### config.mk
export PLATFORM = asap7
export DESIGN_NAME = shift_arbiter_flat
export DESIGN_NICKNAME = d
export VERILOG_FILES = /design/src/rtl/shift_arbiter_pkg.sv /design/src/rtl/shift_arbiter_if.sv /design/src/rtl/shift_arb_rr.sv /design/src/rtl/shift_arbiter.sv /design/src/flat_wrapper.sv
export SDC_FILE = /design/constraint.sdc
export NUM_CORES = 1
export LEC_CHECK = 0
export CAP_MARGIN = 20
export CORE_MARGIN = 1
export CORE_UTILIZATION = 35
export CORNER = WC
export CTS_BUF_LIST = BUFx8_ASAP7_75t_R
export CTS_CLUSTER_DIAMETER = 8
export DETAILED_ROUTE_END_ITERATION = 10
export DONT_BUFFER_PORTS = 1
export PLACE_DENSITY = 0.48
export SYNTH_ARGS = -nofsm -noshare
export SYNTH_HDL_FRONTEND = slang
export SYNTH_HIERARCHICAL = 1
export SYNTH_MINIMUM_KEEP_SIZE = 0
export SYNTH_SLANG_ARGS = --single-unit
### constraint.sdc
# times in ps, capacitances in fF
create_clock -name clk -period 860 [get_ports clk]
set_input_delay 129 -clock clk [delete_from_list [all_inputs] [get_ports clk]]
set_output_delay 129 -clock clk [all_outputs]
set_load 10 [all_outputs]
### src/rtl/shift_arbiter_pkg.sv
// Shared definitions for the two-port shift arbiter: shifter op codes and default widths.
package shift_arbiter_pkg;

  localparam int DEF_DATA_W  = 32;
  localparam int DEF_SHAMT_W = 5;

  localparam logic [1:0] SH_SLL  = 2'b00;
  localparam logic [1:0] SH_SRL  = 2'b01;
  localparam logic [1:0] SH_PASS = 2'b10;
  localparam logic [1:0] SH_SRA  = 2'b11;

  // Port index of a one-hot two-bit grant (bit 1 set means port 1).
  function automatic logic grant_port(input logic [1:0] grant);
    return grant[1];
  endfunction

endpackage

### src/rtl/shift_arbiter_if.sv
// Bundle of requester, response and shared-shifter signals around shift_arbiter.
interface shift_arbiter_if
  import shift_arbiter_pkg::*;
#(
  parameter int DATA_W  = DEF_DATA_W,
  parameter int SHAMT_W = DEF_SHAMT_W
);
  logic               req0_valid, req1_valid;
  logic               req0_ready, req1_ready;
  logic [1:0]         req0_fun, req1_fun;
  logic [SHAMT_W-1:0] req0_shamt, req1_shamt;
  logic [DATA_W-1:0]  req0_data, req1_data;
  logic               resp0_valid, resp1_valid;
  logic               resp0_ready, resp1_ready;
  logic [DATA_W-1:0]  resp0_data, resp1_data;
  logic [DATA_W-1:0]  sh_a, sh_b;
  logic [1:0]         sh_fun;
  logic [DATA_W-1:0]  sh_out;

  // Arbiter side.
  modport slave (
    input  req0_valid, req1_valid, req0_fun, req1_fun, req0_shamt, req1_shamt,
    input  req0_data, req1_data, resp0_ready, resp1_ready, sh_out,
    output req0_ready, req1_ready, resp0_valid, resp1_valid, resp0_data, resp1_data,
    output sh_a, sh_b, sh_fun
  );

  // Requester / shifter side.
  modport master (
    output req0_valid, req1_valid, req0_fun, req1_fun, req0_shamt, req1_shamt,
    output req0_data, req1_data, resp0_ready, resp1_ready, sh_out,
    input  req0_ready, req1_ready, resp0_valid, resp1_valid, resp0_data, resp1_data,
    input  sh_a, sh_b, sh_fun
  );
endinterface

### src/rtl/shift_arb_rr.sv
// Two-way grant selection: a lone eligible port wins, on contention the port other than last.
module shift_arb_rr (
  input  logic [1:0] elig,
  input  logic       last,
  output logic [1:0] grant
);

  always_comb begin
    grant = elig;
    if (elig == 2'b11) grant = last ? 2'b01 : 2'b10;
  end

endmodule

### src/rtl/shift_arbiter.sv
// Two-port arbiter in front of an external shared shifter, one result register per port.
// Define SHIFT_ARB_FIXED_PRIO_EN to make port 0 always win contention instead of round-robin.
module shift_arbiter
  import shift_arbiter_pkg::*;
#(
  parameter int DATA_W  = DEF_DATA_W,
  parameter int SHAMT_W = DEF_SHAMT_W
) (
  input logic           clk,
  input logic           reset,
  shift_arbiter_if.slave bus
);

  logic [1:0]        elig;
  logic [1:0]        grant_rr;
  logic [1:0]        grant;
  logic              last;
  logic [1:0]        vld_p1;
  logic [DATA_W-1:0] data_p1 [2];

  // A slot is free if empty or being drained this same cycle.
  assign elig[0] = bus.req0_valid && (!vld_p1[0] || bus.resp0_ready);
  assign elig[1] = bus.req1_valid && (!vld_p1[1] || bus.resp1_ready);

  shift_arb_rr u_rr (
    .elig  (elig),
    .last  (last),
    .grant (grant_rr)
  );

  assign grant          = reset ? 2'b00 : grant_rr;
  assign bus.req0_ready = grant[0];
  assign bus.req1_ready = grant[1];

  always_comb begin
    bus.sh_a   = '0;
    bus.sh_b   = '0;
    bus.sh_fun = 2'b00;
    if (grant[0]) begin
      bus.sh_a   = DATA_W'(bus.req0_shamt);
      bus.sh_b   = bus.req0_data;
      bus.sh_fun = bus.req0_fun;
    end else if (grant[1]) begin
      bus.sh_a   = DATA_W'(bus.req1_shamt);
      bus.sh_b   = bus.req1_data;
      bus.sh_fun = bus.req1_fun;
    end
  end

`ifdef SHIFT_ARB_FIXED_PRIO_EN
  assign last = 1'b1;
`else
  always_ff @(posedge clk) begin
    if (reset)      last <= 1'b1;
    else if (|grant) last <= grant_port(grant);
  end
`endif

  // ---- p1: result registers, written one cycle after grant ----
  always_ff @(posedge clk) begin
    if (reset) begin
      vld_p1     <= 2'b00;
      data_p1[0] <= '0;
      data_p1[1] <= '0;
    end else begin
      if (grant[0]) begin
        vld_p1[0]  <= 1'b1;
        data_p1[0] <= bus.sh_out;
      end else if (bus.resp0_ready) begin
        vld_p1[0] <= 1'b0;
      end
      if (grant[1]) begin
        vld_p1[1]  <= 1'b1;
        data_p1[1] <= bus.sh_out;
      end else if (bus.resp1_ready) begin
        vld_p1[1] <= 1'b0;
      end
    end
  end

  assign bus.resp0_valid = vld_p1[0];
  assign bus.resp1_valid = vld_p1[1];
  assign bus.resp0_data  = data_p1[0];
  assign bus.resp1_data  = data_p1[1];

endmodule

### src/flat_wrapper.sv
// flat-port wrapper written by rule: the top's interface ports become plain ports
module shift_arbiter_flat import shift_arbiter_pkg::*;
#(
  parameter int DATA_W  = DEF_DATA_W,
  parameter int SHAMT_W = DEF_SHAMT_W
)
  (clk, reset, bus_req0_valid, bus_req1_valid, bus_req0_fun, bus_req1_fun, bus_req0_shamt, bus_req1_shamt, bus_req0_data, bus_req1_data, bus_resp0_ready, bus_resp1_ready, bus_sh_out, bus_req0_ready, bus_req1_ready, bus_resp0_valid, bus_resp1_valid, bus_resp0_data, bus_resp1_data, bus_sh_a, bus_sh_b, bus_sh_fun);
  shift_arbiter_if #(.DATA_W(DATA_W), .SHAMT_W(SHAMT_W)) bus_i ();
  input logic clk;
  input logic reset;
  input wire logic [$bits(bus_i.req0_valid)-1:0] bus_req0_valid;
  input wire logic [$bits(bus_i.req1_valid)-1:0] bus_req1_valid;
  input wire logic [$bits(bus_i.req0_fun)-1:0] bus_req0_fun;
  input wire logic [$bits(bus_i.req1_fun)-1:0] bus_req1_fun;
  input wire logic [$bits(bus_i.req0_shamt)-1:0] bus_req0_shamt;
  input wire logic [$bits(bus_i.req1_shamt)-1:0] bus_req1_shamt;
  input wire logic [$bits(bus_i.req0_data)-1:0] bus_req0_data;
  input wire logic [$bits(bus_i.req1_data)-1:0] bus_req1_data;
  input wire logic [$bits(bus_i.resp0_ready)-1:0] bus_resp0_ready;
  input wire logic [$bits(bus_i.resp1_ready)-1:0] bus_resp1_ready;
  input wire logic [$bits(bus_i.sh_out)-1:0] bus_sh_out;
  output wire logic [$bits(bus_i.req0_ready)-1:0] bus_req0_ready;
  output wire logic [$bits(bus_i.req1_ready)-1:0] bus_req1_ready;
  output wire logic [$bits(bus_i.resp0_valid)-1:0] bus_resp0_valid;
  output wire logic [$bits(bus_i.resp1_valid)-1:0] bus_resp1_valid;
  output wire logic [$bits(bus_i.resp0_data)-1:0] bus_resp0_data;
  output wire logic [$bits(bus_i.resp1_data)-1:0] bus_resp1_data;
  output wire logic [$bits(bus_i.sh_a)-1:0] bus_sh_a;
  output wire logic [$bits(bus_i.sh_b)-1:0] bus_sh_b;
  output wire logic [$bits(bus_i.sh_fun)-1:0] bus_sh_fun;
  assign bus_i.req0_valid = bus_req0_valid;
  assign bus_i.req1_valid = bus_req1_valid;
  assign bus_i.req0_fun = bus_req0_fun;
  assign bus_i.req1_fun = bus_req1_fun;
  assign bus_i.req0_shamt = bus_req0_shamt;
  assign bus_i.req1_shamt = bus_req1_shamt;
  assign bus_i.req0_data = bus_req0_data;
  assign bus_i.req1_data = bus_req1_data;
  assign bus_i.resp0_ready = bus_resp0_ready;
  assign bus_i.resp1_ready = bus_resp1_ready;
  assign bus_i.sh_out = bus_sh_out;
  assign bus_req0_ready = bus_i.req0_ready;
  assign bus_req1_ready = bus_i.req1_ready;
  assign bus_resp0_valid = bus_i.resp0_valid;
  assign bus_resp1_valid = bus_i.resp1_valid;
  assign bus_resp0_data = bus_i.resp0_data;
  assign bus_resp1_data = bus_i.resp1_data;
  assign bus_sh_a = bus_i.sh_a;
  assign bus_sh_b = bus_i.sh_b;
  assign bus_sh_fun = bus_i.sh_fun;
  shift_arbiter #(.DATA_W(DATA_W), .SHAMT_W(SHAMT_W)) u_core (.clk(clk), .reset(reset), .bus(bus_i));
endmodule
[Yosys cells after proc, flatten, opt, wreduce, memory -nomap -nowiden]
Memory sizes are Yosys's and may differ from the RTL's.
Cells that the tools add are included.
Word-level totals
  bits in registers: 3
  RAM bits: 64
  input bits: 116
  output and inout port bits: 134
  logic and storage cells: 39
  memories kept: 1
Operators by class
  eq/ne operators: 1
  muxes and demuxes: 23
  bitwise logic cells: 2
  reductions and logical operators: 9
Memory list
  u_core.data_p1: depth 2, bits a word 32, read ports 2, clocked after Yosys merged registers in 0, write ports 2, RTL line shift_arbiter.sv:19  | logic [DATA_W-1:0] data_p1 [2];
Operators with widths (count)
  two-way mux 32 bit: 5
  two-way mux 1 bit: 12
  two-way mux 2 bit: 5
  two-way mux 5 bit: 1
  nonzero test 2 bit: 2
  == test 2 bit (second input constant): 1
  logical AND 1 bit: 2
  zero test 1 bit: 2
  logical OR 1 bit: 2
  bitwise OR 1 bit: 2
  OR reduction 2 bit: 1

[Longest topological paths before layout]
Gate-level depths: netlist (run 1).
  depth in word-level cells: 10
  mapped depth: 8
  depth with buffers taken out: 5

[Cells and area by module]
Netlist (run 1), hierarchy kept.
By module, submodules not included
  shift_arbiter: instances 1, cells each 511, area an instance 57.037 µm²
  shift_arb_rr: instances 1, cells each 3, area an instance 0.277 µm²

[Worst setup path after synthesis (run 1)]
No wires, ideal clock.
  path type: in2out
  from: input port bus_resp1_ready
  to: output port bus_sh_a[0]
  arrival time: 413.4 ps
  required time: 731.0 ps
  slack: 317.6 ps
  cell stages on the path: 7
  cell sequence: OA21x2 > INVx2 > OA21x2 > AND2x4 > BUFx3 > AO32x1 > BUFx3
On the way
  elaborated cells on any way between the ends: 7
  those cells by class: eq/ne (1); mux (4); reduce/logical (2)
RTL lines
  from (decl): RTL line flat_wrapper.sv:20  | input wire logic [$bits(bus_i.resp1_ready)-1:0] bus_resp1_ready;
  logical OR 1 bit: RTL line shift_arbiter.sv:23  | assign elig[1] = bus.req1_valid && (!vld_p1[1] || bus.resp1_ready);
  logical AND 1 bit: RTL line shift_arbiter.sv:23
  == test 2 bit: RTL line shift_arb_rr.sv:10  | if (elig == 2'b11) grant = last ? 2'b01 : 2'b10;
  two-way mux 2 bit: RTL line shift_arb_rr.sv:10
  net u_core.grant_rr[0]: RTL line shift_arbiter.sv:15  | logic [1:0] grant_rr;
  two-way mux 2 bit: RTL line shift_arbiter.sv:31  | assign grant = reset ? 2'b00 : grant_rr;
  net bus_req0_ready: RTL line flat_wrapper.sv:22  | output wire logic [$bits(bus_i.req0_ready)-1:0] bus_req0_ready;
  two-way mux 32 bit: RTL line shift_arbiter.sv:39  | if (grant[0]) begin
  to (decl): RTL line flat_wrapper.sv:28  | output wire logic [$bits(bus_i.sh_a)-1:0] bus_sh_a;
The timed path passes the listed nets, and every way through them passes these cells.

[Worst setup path after layout (run 1)]
  from: register u_core.vld_p1[1]
  to: output port bus_sh_b[3]
On the way
  elaborated cells on any way between the ends: 8
  those cells by class: eq/ne (1); mux (4); reduce/logical (3)
RTL lines
  from (decl): RTL line shift_arbiter.sv:18  | logic [1:0] vld_p1;
  from (signal assigned): RTL line shift_arbiter.sv:62  | vld_p1 <= 2'b00;
  from (signal assigned): RTL line shift_arbiter.sv:73  | vld_p1[1] <= 1'b1;
  from (signal assigned): RTL line shift_arbiter.sv:76  | vld_p1[1] <= 1'b0;
  zero test 1 bit: RTL line shift_arbiter.sv:23
  logical OR 1 bit: RTL line shift_arbiter.sv:23
  logical AND 1 bit: RTL line shift_arbiter.sv:23
  net u_core.elig[1]: RTL line shift_arbiter.sv:14  | logic [1:0] elig;
  == test 2 bit: RTL line shift_arb_rr.sv:10
  two-way mux 2 bit: RTL line shift_arb_rr.sv:10
  net u_core.grant_rr[0]: RTL line shift_arbiter.sv:15
  two-way mux 2 bit: RTL line shift_arbiter.sv:31
  net bus_req0_ready: RTL line flat_wrapper.sv:22
  two-way mux 32 bit: RTL line shift_arbiter.sv:39
  to (decl): RTL line flat_wrapper.sv:29  | output wire logic [$bits(bus_i.sh_b)-1:0] bus_sh_b;
The timed path passes the listed nets, and every way through them passes these cells.

==> results of run 1 <==
## cells in the final DEF (no fill, tap or decap)
cell and instances:
INVx2 3, OR2x2 1, AND2x2 1, AO32x1 39
AND2x4 1, NOR2x2 1, INVx4 2, OA211x2 64
BUFx5 1, BUFx3 1, NOR2x1 2, OA21x2 5
AOI21x1 1, AO21x1 1, BUFx8 10, INVx6 1
INVx3 2, NAND2x1 64, BUFx2 2, TIELOx1 27
DFFHQNx1 67, INVx1 100
## through the flow
step / total power [W] / utilization / setup WS, ps / hold WS [ps] / cell area, sq um
final: 0.0002164 / 0.3062 / 163.7 / 74.21 / 49.51
after global routing: 0.0002232 / 0.3062 / 145.1 / 68.48 / 49.51
after CTS: 0.0002190 / 0.3062 / 165.8 / 70.25 / 49.51
after detailed placement: 0.0001570 / 0.2924 / 221.6 / 105.5 / 47.28
after global placement: 0.0001567 / 0.2924 / 226.6 / 106.2 / 47.28
after floorplan: 0.0001700 / - / 317.6 / 101.7 / 58.45
## where the power goes
group / switching (W) / internal [W] / leakage, nW
sequential: 0.00000177 / 0.0000814 / 189
combinational: 0.0000585 / 0.0000123 / 262
clock: 0.0000288 / 0.0000332 / 40.4
total: 0.0000890 / 0.000127 / 491
## synthesized netlist by cell type (all sizes together)
cell type,count,area (sq um)
OA211,64,7.465
AOI21,1,0.1166
INV,102,4.505
AND2,2,0.2333
AO32,39,4.549
DFFHQN,67,19.54
AO21,1,0.08748
NAND2,64,5.599
BUF,164,14.26
TIELO,1,0.04374
NOR2,3,0.3208
OA21,5,0.5103
OR2,1,0.08748
## sequential cells by signal, indices dropped and copies added, names as in the netlist
| register | flops |
|---|---|
| u_core/data_p1 | 64 |
| u_core/last | 1 |
| u_core/vld_p1 | 2 |
## worst register-to-register path: cells and delay by family (launching register included)
kind / cells / stage delay, ps
DFF: 1 / 92
AOI/OAI and AO/OA: 3 / 159
and+or+nand+nor: 1 / 37
buffers and inverters: 3 / 228
## path summary, 6_finish.rpt
check / startpoint / end / slack [ps] / cells past startpoint
worst max-delay path: u_core/vld_p1[1]$_SDFFE_PP0P_ / bus_sh_b[3] / 164 / 5
worst max register to register: u_core/vld_p1[1]$_SDFFE_PP0P_ / u_core/data_p1[0][47]$_DFFE_PP_ / 336 / 7
worst min-delay path: bus_resp0_ready / u_core/vld_p1[0]$_SDFFE_PP0P_ / 74 / 2
worst min register to register: u_core/last$_SDFFE_PP1P_ / u_core/last$_SDFFE_PP1P_ / 106 / 2
## metal layers
| layer | GRT usage | vias to the layer above | share of wire |
|---|---|---|---|
| M3 | 0.1074 | 336 | 0.39 |
| M5 | 0.03459 | 0 | 0.11 |
| M6 | 0 | 0 | 0 |
| M7 | 0 | - | 0 |
| M4 | 0.05076 | 143 | 0.17 |
| M2 | 0.1151 | 1624 | 0.33 |
| M1 | - | 1257 | - |
## area by class of cell
class | instances | area [sq um] | share of cell area
multi-input cells | 180 | 18.97 | 0.3831
flip-flops and latches | 67 | 19.54 | 0.3946
inverters | 102 | 4.505 | 0.09099
clock buffers | 10 | 1.750 | 0.03534
repair buffers | 4 | 0.3499 | 0.007067
tie cells | 27 | 1.181 | 0.02385
well taps | 94 | 2.741 | 0.05536
clock inverters | 6 | 0.4811 | 0.009717
## cell families after synthesis
group                  Yosys count  share of synthesized area
buffers and inverters          266                     0.3274
and+or+nand+nor                 70                     0.1089
AOI/OAI and AO/OA              110                     0.2221
other                            1                  0.0007632
DFF                             67                     0.3409
==> results.ini, run 1 <==
[run_status]
outcome=complete, no violations

[sta]
skew_ps=4.079
rsz0062_at_grt=no
drv_slew=0
slew_headroom=0.3340
tns_ps=0
setup_violations=0
tightest_slew_ps=213.1
hold_viol_final=0
period_share=0.8097
period_minus_slack_ps=696.3
fmax_mhz=1436

[placed_design]
io_buffer_count=0
place_inst=474
dp_hpwl_um=867.1
place.gp.congestion=0.5669

[setup_path]
crit_path_cell_trace=OA21x2, INVx2, OA21x2, AND2x4, AO32x1
cp_top_family=compound AO/OA/AOI/OAI gates
worst_ep_arrival_time_ps=567
end_kind=primary output
critical-path-slowest-cell=AO32x1
cpMostUsedCell=OA21x2
cp_data_required_time_ps=731
cp_slowest_stage_delay_ps=130
path_buf_inv=1
critPathMaxFanout=40
start_kind=register
path_class=reg2out

[global_route]
grt_overflow=0
first_global_vias=3389
grt_max_degree=69
grtUsageTotal=0.06178
grt_pass1_wl_um=1655

[routing]
finalWirelength_um=1148
dr_total_vias=3360
route.detailed.drc=0
m4_length_um=192
drtPass1Iterations=4
wl_m3_um=450
drtIter0Drc=94
wire_per_inst_um=2.343
viasPerCell=6.857
antenna_left=0
wirelength_m2_um=382

[floorplanning]
design.die.area_sq_um=218.9
core-area_sq_um=161.7
rows=47
initial_core_util=0.3544
die_x_um=14.80
die_h_um=14.80
io_pins=250

[clocking]
postCtsSetupBuffers=0
clock-sinks=67
clock_path_buffers=2
cts_made_buffers=9
clk_pin_slew_ps=23
cts.hold.buffers_added=0
h-tree-depth=3
root_buffer=BUFx8
cts_tree=built
post_cts_resized=0
clock_latency_ps=76

[layout]
drive_gt1_frac=0.2399
finalNetCount=507
final-instance-count-excl-fill=490
areaGrowthSynthToFinish_pct=-13.61
nFillCells=813
n_antenna_cell=0

[power_and_ir_drop]
leakage_nw=491.3
cellPowerDensity_nw_per_um2=4371
vdd.ir_drop.worst_uv=927.5

[run]
drv_cap=0

[logic_synthesis]
synthCells=514
synth_seq_cells=67
seq_area_frac_synth=0.3409
yosysWarnings=34
syn_avg_cell_area_sq_um=0.1115
syn-cell-area_sq_um=57.31
synth_cell_type_count=20

[worst_hold_path]
hold_path_class=in2reg

Power figures use the tool's default switching activity.
==> run 2, diff against run 1 <==
--- a/config.mk
+++ b/config.mk
@@ -13,7 +13,7 @@
 export CTS_CLUSTER_DIAMETER = 8
 export DETAILED_ROUTE_END_ITERATION = 10
 export DONT_BUFFER_PORTS = 1
-export PLACE_DENSITY = 0.48
+export PLACE_DENSITY = 0.5
 export SYNTH_ARGS = -nofsm -noshare
 export SYNTH_HDL_FRONTEND = slang
 export SYNTH_HIERARCHICAL = 1
==> constraint.sdc (replaced) <==
# times in ps, capacitances in fF
create_clock -name clk -period 580 [get_ports clk]
set_input_delay 87 -clock clk [delete_from_list [all_inputs] [get_ports clk]]
set_output_delay 87 -clock clk [all_outputs]
set_load 10 [all_outputs]
==> run 2 against run 1 <==
Net effect: sequential share of layout area down 3.2 points; count of clock-buffer cells in the layout is 1 lower; first-iteration DRC count rose by 100%.
==> results.ini, run 2 (same netlist as run 1, synthesis figures left out) <==
[routing]
drtIter0Drc=189
dr_total_vias=3593
drtPass1Iterations=4
route.detailed.drc=0
viasPerCell=6.779
wire_per_inst_um=2.266
antenna_left=0
finalWirelength_um=1201

[placed_design]
io_buffer_count=0
dp_hpwl_um=919
place_inst=515
place.gp.congestion=0.5980

[layout]
finalNetCount=548
largest_reg_flops=64
final_cell_mix=100 x INVx1, 67 x DFFHQNx1, 64 x NAND2x1, 64 x OA211x2, 39 x AO32x1
n_antenna_cell=0
final-instance-count-excl-fill=530
drive_gt1_frac=0.3096
post-route-util=0.3328
layout_commonest_cell=INVx1
largestRegisters=u_core/data_p1: 64 flops, u_core/vld_p1: 2 flops, u_core/last: 1 flops
areaGrowthSynthToFinish_pct=-6.105
nFillCells=772
top_register=u_core/data_p1

[clocking]
cts_made_buffers=9
clock_latency_ps=75
cts_tree=built
clock_path_buffers=2
root_buffer=BUFx8
clk_pin_slew_ps=23
postCtsSetupBuffers=0
clock-sinks=67
h-tree-depth=3
cts.hold.buffers_added=0
post_cts_resized=0

[setup_path]
critPathMaxFanout=39
cp-startpoint=u_core/vld_p1[1]$_SDFFE_PP0P_
worst_ep_arrival_time_ps=474
r2r-start=u_core/vld_p1[1]$_SDFFE_PP0P_
cp_data_required_time_ps=493
endpoint=bus_sh_b[3]
path_class=reg2out
start_kind=register
r2r_slack_ps=179
reg2reg_to=u_core/data_p1[0][22]$_DFFE_PP_
end_kind=primary output
ff2ff_path_depth=6

[sta]
period_minus_slack_ps=561.0
tns_ps=0
tightest_slew_ps=213.3
drv_slew=0
period_share=0.9673
hold_viol_final=0
rsz0062_at_grt=no
setup_violations=0
skew_ps=4.023
fmax_mhz=1782
slew_headroom=0.3335

[global_route]
grt.m2_usage=0.1188
first_global_vias=3448
grt_pass1_wl_um=1721
grt_max_degree=67
grt_use_m3=0.1068
gr-usage-m4=0.05408
top_usage_layer=M2
grtUsageTotal=0.06369
grt_overflow=0

[power_and_ir_drop]
leakage_nw=632.3
vdd.ir_drop.worst_uv=1302
p_sw_w=0.0001328
clock_power_share=0.268
power.combinational.fraction=0.352
pwr-share-seq=0.380
cellPowerDensity_nw_per_um2=6036
switching_share=0.4089
power_w=0.0003248
intPower_w=0.0001914

[floorplanning]
core-area_sq_um=161.7
design.die.area_sq_um=218.9
initial_core_util=0.3544
rows=47
die_x_um=14.80
die_h_um=14.80
io_pins=250

[run_status]
outcome=complete, no violations

[run]
drv_cap=0

[worst_hold_path]
hold_path_class=in2reg
hold_path_depth=2

==> run 2: cell count changes in the layout (fill, tap and decap cells not counted) <==
cell,previous run,this run
INVx6,1,0
INVx4,2,1
BUFx2,2,3
INVx5,0,2
INVx2,3,1
BUFx8,10,9
INVx3,2,4
BUFx5,1,31
BUFx3,1,11
==> run 2: worst min path at each step <==
stage,startpoint,to,slack (ps)
final,bus_resp1_ready,u_core/vld_p1[1]$_SDFFE_PP0P_,32
after global routing,bus_resp0_ready,u_core/vld_p1[0]$_SDFFE_PP0P_,26
after CTS,bus_resp0_ready,u_core/vld_p1[0]$_SDFFE_PP0P_,29
after detailed placement,u_core/last$_SDFFE_PP1P_,u_core/last$_SDFFE_PP1P_,105
after global placement,u_core/last$_SDFFE_PP1P_,u_core/last$_SDFFE_PP1P_,105
after floorplan,u_core/last$_SDFFE_PP1P_,u_core/last$_SDFFE_PP1P_,102
==> run 2: per-layer routing <==
metal	share of wire	vias up	wire length, um
M1	-	1338	-
M2	0.33	1755	398
M3	0.38	352	457
M4	0.17	148	208
M5	0.11	0	137
M6	0	0	0
M7	0	-	0
==> run 2: layout make-up <==
| cell class | instances | area (sq um) | share of cell area |
|---|---|---|---|
| Inverter | 102 | 4.505 | 0.08372 |
| Tap cell | 94 | 2.741 | 0.05093 |
| Sequential cell | 67 | 19.54 | 0.3630 |
| Clock buffer | 9 | 1.575 | 0.02926 |
| Multi-Input combinational cell | 180 | 18.97 | 0.3525 |
| Timing Repair Buffer | 45 | 4.797 | 0.08914 |
| Tie cell | 27 | 1.181 | 0.02195 |
| Clock inverter | 6 | 0.5103 | 0.009483 |
==> run 2: critical path: stages, from the launching register on <==
cell and delay [ps]:
DFFHQNx1 92, OA21x2 46, INVx2 15, OA21x2 45, NOR2x2 66, AO32x1 73, BUFx5 49
==> run 2: power groups by stage <==
stage               Sequential, W   Clock, W  Combinational, W
CTS                      0.000123  0.0000893          0.000115
finish                   0.000123  0.0000872          0.000114
floorplan                0.000127          0          0.000125
detailed placement       0.000127          0          0.000115
global placement         0.000127          0          0.000114
global route             0.000124  0.0000935          0.000117
==> run 2: through the flow <==
step	hold WS [ps]	worst slack [ps]	area, sq um
global placement	104.7	121.0	51.73
detailed placement	105.0	111.3	51.73
finish	32.05	18.95	53.81
global route	26.06	5.534	53.81
CTS	28.88	23.60	53.81
floorplan	101.7	117.2	58.45
